## src/rtl/fighter_pkg.sv

```systemverilog
// Shared types and constants for the fighter movement scheduler.
package fighter_pkg;

  typedef enum logic [1:0] {
    ST_IDLE     = 2'd0,
    ST_AIR      = 2'd1,
    ST_COOLDOWN = 2'd2
  } player_state_e;

  localparam int P0 = 0;
  localparam int P1 = 1;

  localparam int TICK_DIV_DEFAULT = 5_000_000;

  typedef struct packed {
    logic left;
    logic right;
    logic jump;
  } move_req_t;

  function automatic int max2(int a, int b);
    return (a > b) ? a : b;
  endfunction

endpackage

```

## src/rtl/tick_divider.sv

```systemverilog
// Free-running 0..DIV-1 counter; eval is high on the last count of each period.
import fighter_pkg::*;

module tick_divider #(
  parameter int DIV = TICK_DIV_DEFAULT
) (
  input  logic clk,
  input  logic reset,
  output logic eval
);

  localparam int CW = (DIV > 1) ? $clog2(DIV) : 1;

  logic [CW-1:0] cnt;

  assign eval = (cnt == CW'(DIV - 1));

  always_ff @(posedge clk or negedge reset) begin
    if (!reset)    cnt <= '0;
    else if (eval) cnt <= '0;
    else           cnt <= cnt + CW'(1);
  end

endmodule

```

## src/rtl/fighter_move_scheduler.sv

```systemverilog
// Per-tick movement/jump scheduler for two fighters with collision arbitration.
// Build option: STICKY_REQ_EN latches button presses between ticks.
import fighter_pkg::*;

module fighter_move_scheduler #(
  parameter int TICK_DIV       = TICK_DIV_DEFAULT,
  parameter int JUMP_TICKS     = 8,
  parameter int COOLDOWN_TICKS = 4
) (
  input  logic       clk,
  input  logic       reset,
  input  logic [1:0] btn_left,
  input  logic [1:0] btn_right,
  input  logic [1:0] btn_jump,
  input  logic       is_colliding,
  output logic       tick,
  output logic [1:0] cmd_left,
  output logic [1:0] cmd_right,
  output logic [1:0] cmd_jump,
  output logic [1:0] airborne,
  output logic       grant_last
);

  localparam int CW = $clog2(max2(JUMP_TICKS, COOLDOWN_TICKS) + 1);
  localparam logic [CW-1:0] JUMP_LOAD = CW'(JUMP_TICKS - 1);
  localparam logic [CW-1:0] CD_LOAD   = (COOLDOWN_TICKS > 0) ? CW'(COOLDOWN_TICKS - 1) : '0;

  logic            eval;
  move_req_t [1:0] req;
  logic [1:0]      mv_l, mv_r, jump_go;
  logic [1:0]      sup_l, sup_r;
  logic            clash;

  tick_divider #(.DIV(TICK_DIV)) u_div (
    .clk   (clk),
    .reset (reset),
    .eval  (eval)
  );

  for (genvar p = 0; p < 2; p++) begin : g_player
`ifdef STICKY_REQ_EN
    logic lat_l, lat_r, lat_j;
    // a press on the evaluation cycle itself is carried into the next period
    always_ff @(posedge clk or negedge reset) begin
      if (!reset)    {lat_l, lat_r, lat_j} <= '0;
      else if (eval) {lat_l, lat_r, lat_j} <= {btn_left[p], btn_right[p], btn_jump[p]};
      else           {lat_l, lat_r, lat_j} <= {lat_l, lat_r, lat_j} |
                                              {btn_left[p], btn_right[p], btn_jump[p]};
    end
    assign req[p] = '{left: lat_l, right: lat_r, jump: lat_j};
`else
    assign req[p] = '{left: btn_left[p], right: btn_right[p], jump: btn_jump[p]};
`endif

    assign mv_l[p] = req[p].left  & ~req[p].right;
    assign mv_r[p] = req[p].right & ~req[p].left;

    player_state_e state, state_nx;
    logic [CW-1:0] cnt, cnt_nx;
    logic          go;

    always_ff @(posedge clk or negedge reset) begin
      if (!reset) begin
        state <= ST_IDLE;
        cnt   <= '0;
      end else begin
        state <= state_nx;
        cnt   <= cnt_nx;
      end
    end

    always_comb begin
      state_nx = state;
      cnt_nx   = cnt;
      if (eval) begin
        case (state)
          ST_IDLE: if (req[p].jump) begin
            state_nx = ST_AIR;
            cnt_nx   = JUMP_LOAD;
          end
          ST_AIR: if (cnt == '0) begin
            state_nx = (COOLDOWN_TICKS == 0) ? ST_IDLE : ST_COOLDOWN;
            cnt_nx   = CD_LOAD;
          end else cnt_nx = cnt - CW'(1);
          ST_COOLDOWN: if (cnt == '0) state_nx = ST_IDLE;
                       else           cnt_nx   = cnt - CW'(1);
          default: state_nx = ST_IDLE;
        endcase
      end
    end

    always_comb begin
      go = eval & (state == ST_IDLE) & req[p].jump;
    end

    assign jump_go[p]  = go;
    assign airborne[p] = (state == ST_AIR);
  end

  // Head-on pushes only: p0 right into p1 left. grant_last=1 means p0 wins next.
  assign clash = is_colliding & mv_r[P0] & mv_l[P1];

  always_comb begin
    sup_l = '0;
    sup_r = '0;
    if (clash) begin
      if (grant_last) sup_l[P1] = 1'b1;
      else            sup_r[P0] = 1'b1;
    end
  end

  always_ff @(posedge clk or negedge reset) begin
    if (!reset) begin
      tick       <= 1'b0;
      cmd_left   <= '0;
      cmd_right  <= '0;
      cmd_jump   <= '0;
      grant_last <= 1'b1;
    end else begin
      tick      <= eval;
      cmd_left  <= eval ? (mv_l & ~sup_l) : 2'b00;
      cmd_right <= eval ? (mv_r & ~sup_r) : 2'b00;
      cmd_jump  <= jump_go;
      if (eval && clash) grant_last <= ~grant_last;
    end
  end

endmodule

```

## config.mk

```make
export PLATFORM = asap7
export DESIGN_NAME = fighter_move_scheduler
export DESIGN_NICKNAME = d
export VERILOG_FILES = /design/src/rtl/fighter_pkg.sv /design/src/rtl/tick_divider.sv /design/src/rtl/fighter_move_scheduler.sv
export SDC_FILE = /design/constraint.sdc
export NUM_CORES = 1
export LEC_CHECK = 0
export CORE_ASPECT_RATIO = 1.75
export CORE_MARGIN = 1
export CORE_UTILIZATION = 31
export CORNER = TC
export CTS_CLUSTER_SIZE = 20
export DETAILED_ROUTE_END_ITERATION = 8
export DONT_BUFFER_PORTS = 1
export GPL_ROUTABILITY_DRIVEN = 0
export PLACE_DENSITY = 0.45
export SYNTH_ARGS = -nofsm -noshare
export SYNTH_HDL_FRONTEND = slang
export SYNTH_SLANG_ARGS = --single-unit
```

## constraint.sdc

```tcl
# times in ps, capacitances in fF
create_clock -name clk -period 580 [get_ports clk]
set_input_delay 116 -clock clk [delete_from_list [all_inputs] [get_ports clk]]
set_output_delay 116 -clock clk [all_outputs]
set_load 1 [all_outputs]
```

After elaboration in Yosys (flattened, before gate mapping)
Cells that the tools add are included.

operators by class
  add/subtract/negate cells = 3
  eq/ne operators = 13
  mux-type cells = 23
  bitwise logic cells = 19
  reductions and logical operators = 11

operators by type and width
  kind                   count
  $mux 4                 6
  $pmux 4 s3             2
  $add 23x1->23 const B  1
  $eq 23x23->1 const B   1
  $mux 23                1
  $mux 2                 8
  $reduce_and 4->1       4
  $ne 2x2->1 const B     6
  $pmux 2 s3             2
  $and 1x1->1            10
  $logic_not 4->1        2
  $sub 4x1->4 const B    2
  $reduce_bool 3->1      2
  $not 1->1              5
  $and 2x2->2            2
  $eq 2x1->1 const B     2
  $eq 2x2->1 const B     2
  $logic_not 2->1        2
  $mux 1                 4
  $ne 2x1->1 const B     2
  $not 1->2              1
  $not 2->2              1
  $logic_and 1x1->1      1

word-level totals
  register bits after elaboration = 43
  bits of input ports = 9
  output and inout bits = 10
  word-level logic and storage cells = 79

Logic depth before layout (Yosys ltp)
Gate-level depths: netlist of the first run.

  word-level depth = 8
  mapped depth = 7
  mapped depth without buffers = 5

Cells and area by module
A second synthesis of the first run with hierarchy kept.

second synthesis, totals
  cells, all modules = 216
  area total of the unflattened synthesis = 32.820 µm²

by module, submodules not included
  module                  times used  cells an instance  area an instance (µm²)  sequential area each (µm²)
  tick_divider            1           101                16.898                  8.719
  fighter_move_scheduler  1           115                15.921                  7.582

Worst setup path before layout of the first run
No wires, ideal clock.

  path type = flip-flop to flip-flop
  start = register u_div.cnt[0]
  end = register g_player[1].cnt[1]
  arrival time = 263.3 ps
  setup slack = 289.4 ps
  stages on the path, launching flop included = 8
  buffers on the path = 2
  period minus slack after synthesis = 290.6 ps
  path through = DFFASRHQNx1 > OR5x1 > NOR3x1 > AND4x1 > BUFx6f > BUFx12f > NAND2x1 > AOI22x1

between the ends
  longest elaborated chain between the ends = 2

ends and longest elaborated chain
  item                               RTL line                      source
  start: declaration                 tick_divider.sv:14            logic [CW-1:0] cnt;
  start signal: assignment           tick_divider.sv:21            else cnt <= cnt + CW'(1);
  $eq 23x23->1                       tick_divider.sv:16            assign eval = (cnt == CW'(DIV - 1));
  $reduce_and 4->1 (no source line)  --
  end signal: assignment             fighter_move_scheduler.sv:68  cnt <= cnt_nx;
  end: declaration                   fighter_move_scheduler.sv:59  logic [CW-1:0] cnt, cnt_nx;

Every way passes these cells.
A chain may end at the register's enable or synchronous reset.

Final worst setup path of the first run
  start = register u_div.cnt[0]
  end = register g_player[1].state[0]

between the ends
  longest elaborated chain between the ends = 2

ends and longest elaborated chain
  item                               RTL line                      source
  $eq 23x23->1                       tick_divider.sv:16
  $reduce_and 4->1 (no source line)  --
  end signal: assignment             fighter_move_scheduler.sv:67  state <= state_nx;
  end: declaration                   fighter_move_scheduler.sv:58  player_state_e state, state_nx;

Every way passes these cells.

==> results of run 1 <==
==> sequential cells by signal, indices dropped and copies added, names as in the netlist <==
| name | flops |
|---|---|
| g_player.cnt | 8 |
| tick | 1 |
| grant_last | 1 |
| u_div.cnt | 23 |
| g_player.state | 4 |
| cmd_left | 2 |
| cmd_right | 2 |
| cmd_jump | 2 |
==> critical path: cells and delay by family, from the launching register on <==
kind	cells	cell delay, ps
AO/OA/AOI/OAI	1	41
buffers and inverters	1	70
flip-flops	1	81
AND/OR/NAND/NOR	3	197
==> synth_stat cells, drive strengths merged (3+ instances only) <==
master / count
NOR2: 5
BUF: 7
OR2: 6
DFFASRHQN: 43
NAND3: 3
XNOR2: 5
XOR2: 10
AO21: 9
AOI21: 6
OAI21: 7
AO32: 4
OR3: 11
AND3: 14
OR4: 9
NAND2: 10
AND4: 11
INV: 34
AO22: 4
OA21: 6
AND2: 11
==> cell families (layout without fill, tap and decap cells) <==
group	after synthesis	after routing	synth area share
simple gates	85	85	0.241
flops	43	43	0.482
buf+inv	41	43	0.0712
compound gates	40	40	0.132
xor+xnor	15	15	0.0725
other cells	1	43	0.00129
==> metal layers <==
| layer | vias up | part of all wire |
|---|---|---|
| M7 | - | 0 |
| M6 | 0 | 0 |
| M5 | 0 | 0.038 |
| M4 | 18 | 0.045 |
| M3 | 60 | 0.55 |
| M2 | 1224 | 0.36 |
| M1 | 808 | - |
==> through the flow <==
stage                power, W   util  setup WS (ps)  instance area [um2]
finish               0.000110  0.365            179                 38.6
global route         0.000114  0.365            159                 38.6
CTS                  0.000112  0.365            176                 38.6
detailed placement  0.0000576  0.357            178                 37.7
global placement    0.0000576  0.357            181                 37.7
floorplan           0.0000575      -            289                 35.6
==> final timing paths <==
kind | end | from | slack, ps
worst max-delay path | g_player[1].state[0] | u_div.cnt[0] | 179
worst max register to register | g_player[1].state[0] | u_div.cnt[0] | 179
max in group asynchronous | grant_last | reset | 514
worst min-delay path | u_div.cnt[20] | reset | 34
worst min register to register | u_div.cnt[12] | u_div.cnt[12] | 61
min in group clk | cmd_left[1] | btn_left[1] | 55
==> cell type report <==
cell class              count  area, um2  area share
well taps                 100       2.92      0.0756
inverters                  34       1.49      0.0385
flip-flops and latches     43       16.3       0.423
multi-input cells         140       15.0       0.390
repair buffers              1     0.0875     0.00227
clock buffers               8      0.860      0.0223
tie cells                  43       1.88      0.0488
==> where the power goes <==
| part | switching (W) | leakage (nW) | internal [W] |
|---|---|---|---|
| sequential | 0 | 6.58 | 0.0000521 |
| combinational | 0.00000297 | 18.5 | 0.000000820 |
| clock | 0.0000275 | 1.04 | 0.0000262 |
==> cells in the final DEF, fill, tap and decap left out, drive strengths merged, types with 5 or more instances in the layout <==
cell       count
AND2          11
AND3          14
AND4          11
AO21           9
AOI21          6
BUF            9
DFFASRHQN     43
INV           34
NAND2         10
NOR2           5
OA21           6
OAI21          7
OR2            6
OR3           11
OR4            9
TIEHI         43
XNOR2          5
XOR2          10
==> flow_summary.json, run 1 <==
{
  "outcome": "finished, final reports clean",
  "syn-mean-instance-area_um2": 0.150,
  "n_fill_cell": 531,
  "critical_path_class": "register to register",
  "syn_to_final_growth_pct": 14.2,
  "final_max_slew_viol_count": 0,
  "m2_usage": 0.0953,
  "clock-sinks": 43,
  "use_m3": 0.105,
  "m3WireLength_um": 314,
  "ys_warn_count": 1,
  "cts_setup_buffers": 0,
  "root_buffer": "BUFx4",
  "drt-m2-wl_um": 208,
  "grt_pass1_wl_um": 957,
  "p_leak_nw": 26.1,
  "final_cells": 369,
  "clk_latency_ps": 57,
  "max-cap-violations": 0,
  "path_max_fanout": 24,
  "crit_path_max_incr_delay_ps": 110,
  "core_area_um2": 106,
  "crit_chain": "OR5x1 -> NOR3x1 -> AND4x1 -> INVx1 -> AO22x2",
  "routed_wl_um": 572,
  "cts_resized": 0,
  "synth_area_um2": 33.8,
  "grt_pass1_vias": 1958,
  "num_vias": 2110,
  "worst_pin_slew_ps": 199,
  "cts_buffers": 5,
  "ios": 19,
  "setup_tns_ps": 0,
  "wl_per_cell_um": 1.55,
  "gr-usage-m4": 0.0148,
  "place_inst": 361,
  "drive_above_1_share": 0.178,
  "ys_async_sr_fraction": 1.00,
  "m4RoutedLength_um": 26,
  "dieArea_um2": 156,
  "reg2reg_depth": 5,
  "worstSetupEndpointType": "register",
  "drt_iter0_drc": 39,
  "hold_buffers": 0,
  "whs_ps": 33.7,
  "hold_class": "input port to async pin",
  "hpwl_um": 422,
  "cts_tree": "built",
  "ys_top_cells_by_area": "DFFASRHQNx1 (48%), XOR2x2 (4.7%), INVx1 (4.4%)",
  "hold_viol_final": 0,
  "ys_ff_latch": 43,
  "synth_top_area_share": 0.482,
  "syn_inst": 225,
  "drt_first_pass_iters": 3,
  "synth-main-ff-cell": "DFFASRHQNx1",
  "std_cell_rows": 50,
  "die_w_um": 9.89,
  "post-route-period-util": 0.692,
  "grt_max_degree": 44,
  "path_clk_slew_ps": 23,
  "htree_levels": 2,
  "slowest_stage": "AND4x1",
  "cts_buffer_depth": 2,
  "grt-ovfl-total": 0,
  "diodes": 0,
  "relSlewSlack": 0.379,
  "ys_types": 30,
  "die_h_um": 15.8,
  "nets": 277,
  "io_buffers": 0,
  "cp.arrival_ps": 453,
  "timing.fmax_ghz": 2.49,
  "grtUsageTotal": 0.0482,
  "vias_per_cell": 5.72,
  "start_util": 0.320,
  "fin_skew_ps": 3.55,
  "rsz0062_at_grt": "false",
  "setup_viol": 0,
  "min_period_ps": 401,
  "drtAntennaViolNets": 0,
  "seq_area_frac_synth": 0.482,
  "start_kind": "register",
  "busiest_layer": "M3",
  "synth_area_leader_cell": "DFFASRHQNx1",
  "power.density_mw_per_mm2": 2840,
  "ir_drop_uv": 1040,
  "route.detailed.drc": 0,
  "crit_required_ps": 632
}
(Power assumes the default switching activity.)
==> run 2: changes to the inputs <==
==> constraint.sdc (replaced) <==
# times in ps, capacitances in fF
create_clock -name clk -period 390 [get_ports clk]
set_input_delay 78 -clock clk [delete_from_list [all_inputs] [get_ports clk]]
set_output_delay 78 -clock clk [all_outputs]
set_load 1 [all_outputs]
==> flow_summary.json, run 2 (synthesized netlist as in run 1, its figures left out) <==
{
  "cts_buffer_depth": 2,
  "relSlewSlack": 0.400,
  "io_buffers": 0,
  "min_period_ps": 339,
  "largest_reg_flops": 23,
  "grt-ovfl-total": 0,
  "path_max_fanout": 28,
  "final_max_slew_viol_count": 0,
  "outcome": "finished, final reports clean",
  "use_m3": 0.110,
  "timing.fmax_ghz": 2.95,
  "power.density_mw_per_mm2": 4480,
  "grt_pass1_wl_um": 969,
  "setup_viol": 0,
  "most-common-layout-cells": "DFFASRHQNx1 (43), TIEHIx1 (43), INVx1 (34), AND3x1 (14)",
  "num_vias": 2125,
  "worstSetupEndpointType": "register",
  "max-cap-violations": 0,
  "routed_wl_um": 591,
  "path_clk_slew_ps": 25,
  "drtAntennaViolNets": 0,
  "n_fill_cell": 539,
  "reg_top3": "u_div.cnt: 23 flops, g_player.cnt: 8 flops, g_player.state: 4 flops",
  "diodes": 0,
  "nets": 278,
  "busiest_layer": "M3",
  "gr-usage-m4": 0.0137,
  "die_h_um": 15.8,
  "crit_path_max_incr_delay_ps": 82,
  "hold_class": "input port to register",
  "ir_drop_uv": 1820,
  "dieArea_um2": 156,
  "worst_pin_slew_ps": 192,
  "post-route-period-util": 0.869,
  "drive_above_1_share": 0.181,
  "die_w_um": 9.89,
  "final_core_util": 0.367,
  "start_util": 0.320,
  "core_area_um2": 106,
  "syn_to_final_growth_pct": 14.7,
  "cts_buffers": 5,
  "top_register": "u_div.cnt",
  "hpwl_um": 422,
  "clock-sinks": 43,
  "grt_pass1_vias": 2021,
  "crit_chain": "OR5x1 -> NOR3x1 -> AND4x1 -> BUFx3 -> INVx1 -> AND2x2",
  "grt_max_degree": 44,
  "route.detailed.drc": 0,
  "crit_buf_inv": 2,
  "ios": 19,
  "crit_required_ps": 443,
  "cp.arrival_ps": 392,
  "critical_path_class": "register to register",
  "hold_viol_final": 0,
  "htree_levels": 2,
  "m2_usage": 0.0930,
  "p_leak_nw": 26.4,
  "grtUsageTotal": 0.0489,
  "cts_tree": "built",
  "std_cell_rows": 50,
  "fin_skew_ps": 4.28,
  "vias_per_cell": 5.74,
  "root_buffer": "BUFx4",
  "slowest_stage": "DFFASRHQNx1",
  "setup_tns_ps": 0,
  "rsz0062_at_grt": "false",
  "wl_per_cell_um": 1.60,
  "clk_latency_ps": 58,
  "start_kind": "register",
  "cts_resized": 0,
  "drt_iter0_drc": 32,
  "drt_first_pass_iters": 3,
  "crit_family": "simple AND/OR/NAND/NOR gates"
}
==> run 2: cell types whose count changed in the layout (fill, tap and decap cells not counted) <==
cell   change
BUFx2      -1
BUFx8      +1
INVx3      +1
==> run 2: cell type report <==
cell class	instances	area, um2	share of cell area
tie	43	1.88	0.0485
multi-input combinational	140	15.0	0.388
tap	100	2.92	0.0752
timing repair buffer	2	0.160	0.00414
clock buffer	7	0.889	0.0229
sequential	43	16.3	0.421
clock inverter	1	0.0729	0.00188
inverter	34	1.49	0.0384
==> run 2: per-stage QoR <==
step / worst slack (ps) / hold slack, ps / area, um2 / total power (W) / std cells
detailed placement: 51.8 / 58.3 / 37.7 / 0.0000856 / 361
finish: 51.2 / 15.9 / 38.8 / 0.000174 / 370
floorplan: 99.4 / 51.3 / 35.6 / 0.0000854 / 267
global placement: 51.9 / 58.3 / 37.7 / 0.0000856 / 361
global route: 34.9 / 10.8 / 38.8 / 0.000181 / 370
CTS: 47.9 / 13.1 / 38.8 / 0.000177 / 370
==> run 2: routing by layer <==
layer / up-vias / wire length, um / part of all wire
M6: 0 / 0 / 0
M4: 19 / 26 / 0.044
M1: 809 / - / -
M5: 0 / 24 / 0.041
M3: 60 / 326 / 0.55
M2: 1237 / 213 / 0.36
M7: - / 0 / 0
==> run 2: repair_timing <==
| item | 4_1_cts | 5_1_grt |
|---|---|---|
| endpoints found under the setup margin | 0 | 0 |
| setup buffers | 0 | 0 |
| hold buffers | 1 | 0 |
| hold endpoints to repair | 43 | 0 |
==> run 2: power breakdown <==
part	internal, W	leakage, nW	switching, W
registers	0.0000775	6.58	0
clock network	0.0000436	1.22	0.0000443
logic	0.00000136	18.6	0.00000687
total	0.000122	26.4	0.0000511
==> run 2: worst paths after layout <==
check / start / to / slack (ps) / cells past startpoint
max: u_div.cnt[0] / u_div.cnt[19] / 51 / 6
max in group asynchronous: reset / grant_last / 254 / 1
max reg2reg: u_div.cnt[0] / u_div.cnt[19] / 51 / 6
min in group asynchronous: reset / u_div.cnt[7] / 55 / 1
min: btn_left[1] / cmd_left[1] / 16 / 1
min reg2reg: u_div.cnt[12] / u_div.cnt[12] / 61 / 1
==> run 3: changes to the inputs <==
--- a/config.mk
+++ b/config.mk
@@ -9,6 +9,7 @@
 export CORE_MARGIN = 1
 export CORE_UTILIZATION = 31
 export CORNER = TC
+export CTS_BUF_LIST = BUFx8_ASAP7_75t_R
 export CTS_CLUSTER_SIZE = 20
 export DETAILED_ROUTE_END_ITERATION = 8
 export DONT_BUFFER_PORTS = 1
==> flow_summary.json, run 3 (synthesized netlist as in run 1, its figures left out) <==
{
  "p_leak_nw": 26.7,
  "clk_latency_ps": 48,
  "timing.fmax_ghz": 2.96,
  "ir_drop_uv": 1490,
  "ios": 19,
  "post-route-period-util": 0.866,
  "drt_first_pass_iters": 3,
  "drtAntennaViolNets": 0,
  "outcome": "finished, final reports clean",
  "fin_skew_ps": 2.36,
  "hold_viol_final": 0,
  "reg2reg_depth": 6,
  "crit_required_ps": 433,
  "grt_pass1_vias": 2021,
  "start_util": 0.320,
  "cts_resized": 0,
  "ff_latch_area_um2": 16.3,
  "hpwl_um": 422,
  "die_w_um": 9.89,
  "cts_setup_buffers": 0,
  "grt_pass1_wl_um": 961,
  "die_h_um": 15.8,
  "cts_tree": "built",
  "worstSetupEndpointType": "register",
  "dieArea_um2": 156,
  "syn_to_final_growth_pct": 15.1,
  "r2r_slack_ps": 52,
  "drt_iter0_drc": 32,
  "top_register": "u_div.cnt",
  "m3WireLength_um": 319,
  "switchingPower_w": 0.0000498,
  "htree_levels": 2,
  "worst_pin_slew_ps": 85.9,
  "setup_viol": 0,
  "diodes": 0,
  "power.density_mw_per_mm2": 4710,
  "max-cap-violations": 0,
  "clock-sinks": 43,
  "rsz0062_at_grt": "false",
  "vias_per_cell": 5.67,
  "m4RoutedLength_um": 24,
  "hold_class": "input port to async pin",
  "largest_reg_flops": 23,
  "start_kind": "register",
  "setup_tns_ps": 0,
  "wl_per_cell_um": 1.59,
  "path_clk_slew_ps": 17,
  "reg_top3": "u_div.cnt: 23 flops, g_player.cnt: 8 flops, g_player.state: 4 flops",
  "drt-m2-wl_um": 217,
  "p_int_w": 0.000133,
  "final_core_util": 0.368,
  "critical_path_class": "register to register",
  "p_comb_frac": 0.031,
  "io_buffers": 0,
  "std_cell_rows": 50,
  "power_frac_seq": 0.426,
  "most-common-layout-cells": "DFFASRHQNx1 (43), TIEHIx1 (43), INVx1 (34), AND3x1 (14)",
  "routed_wl_um": 585,
  "drive_above_1_share": 0.178,
  "grtUsageTotal": 0.0487,
  "multi_input_area_um2": 15.0,
  "path_max_fanout": 28,
  "final_max_slew_viol_count": 0,
  "n_fill_cell": 540,
  "grt_max_degree": 44,
  "cts_buffers": 5,
  "min_period_ps": 338,
  "route.detailed.drc": 0,
  "p_clk_frac": 0.543,
  "num_vias": 2093,
  "cts_buffer_depth": 2,
  "root_buffer": "BUFx8",
  "core_area_um2": 106,
  "hold_buffers": 0,
  "sw_frac_of_total": 0.272,
  "nets": 277,
  "relSlewSlack": 0.732,
  "grt-ovfl-total": 0,
  "cp.arrival_ps": 381
}
==> run 3: power groups by stage <==
stage,combinational (W),clock [W],sequential (W)
after floorplan,0.00000533,0,0.0000801
after global routing,0.00000609,0.000106,0.0000779
final,0.00000564,0.0000994,0.0000780
after CTS,0.00000553,0.000103,0.0000780
after global placement,0.00000553,0,0.0000801
after detailed placement,0.00000552,0,0.0000801
==> run 3: worst max-delay path: stages (launching register included) <==
cell	delay (ps)
DFFASRHQNx1	79
OR5x1	66
NOR3x1	21
AND4x1	33
BUFx3	46
INVx1	48
AO22x2	36
==> run 3: path summary, 6_finish.rpt <==
| kind | from | end |
|---|---|---|
| setup / recovery | u_div.cnt[0] | g_player[1].state[0] |
| hold / removal | reset | u_div.cnt[17] |
| setup reg to reg | u_div.cnt[0] | g_player[1].state[0] |
| hold reg to reg | u_div.cnt[12] | u_div.cnt[12] |
| max in group asynchronous | reset | grant_last |
| min in group clk | btn_left[1] | cmd_left[1] |
==> run 3: area by class of cell <==
class,count,area share
sequential,43,0.419
multi-input combinational,140,0.387
tap,100,0.0750
tie,43,0.0484
inverter,34,0.0382
clock buffer,6,0.0270
clock inverter,2,0.00337
timing repair buffer,1,0.00225
==> run 3: per-stage QoR <==
step	area, um2	hold WS (ps)	total power [W]	std cells	worst slack [ps]
after floorplan	35.6	51.3	0.0000854	267	99.4
after global placement	37.7	58.3	0.0000856	361	51.9
after detailed placement	37.7	58.3	0.0000856	361	51.8
after CTS	38.9	3.35	0.000186	369	49.0
after global routing	38.9	3.28	0.000190	369	35.9
final	38.9	5.63	0.000183	369	52.3
==> run 3: routing by layer <==
metal	global-route usage	vias to the layer above	part of all wire
M1	-	807	-
M2	0.0918	1224	0.37
M3	0.110	45	0.55
M4	0.0145	17	0.041
M5	0.0200	0	0.041
M6	0	0	0
M7	0	-	0
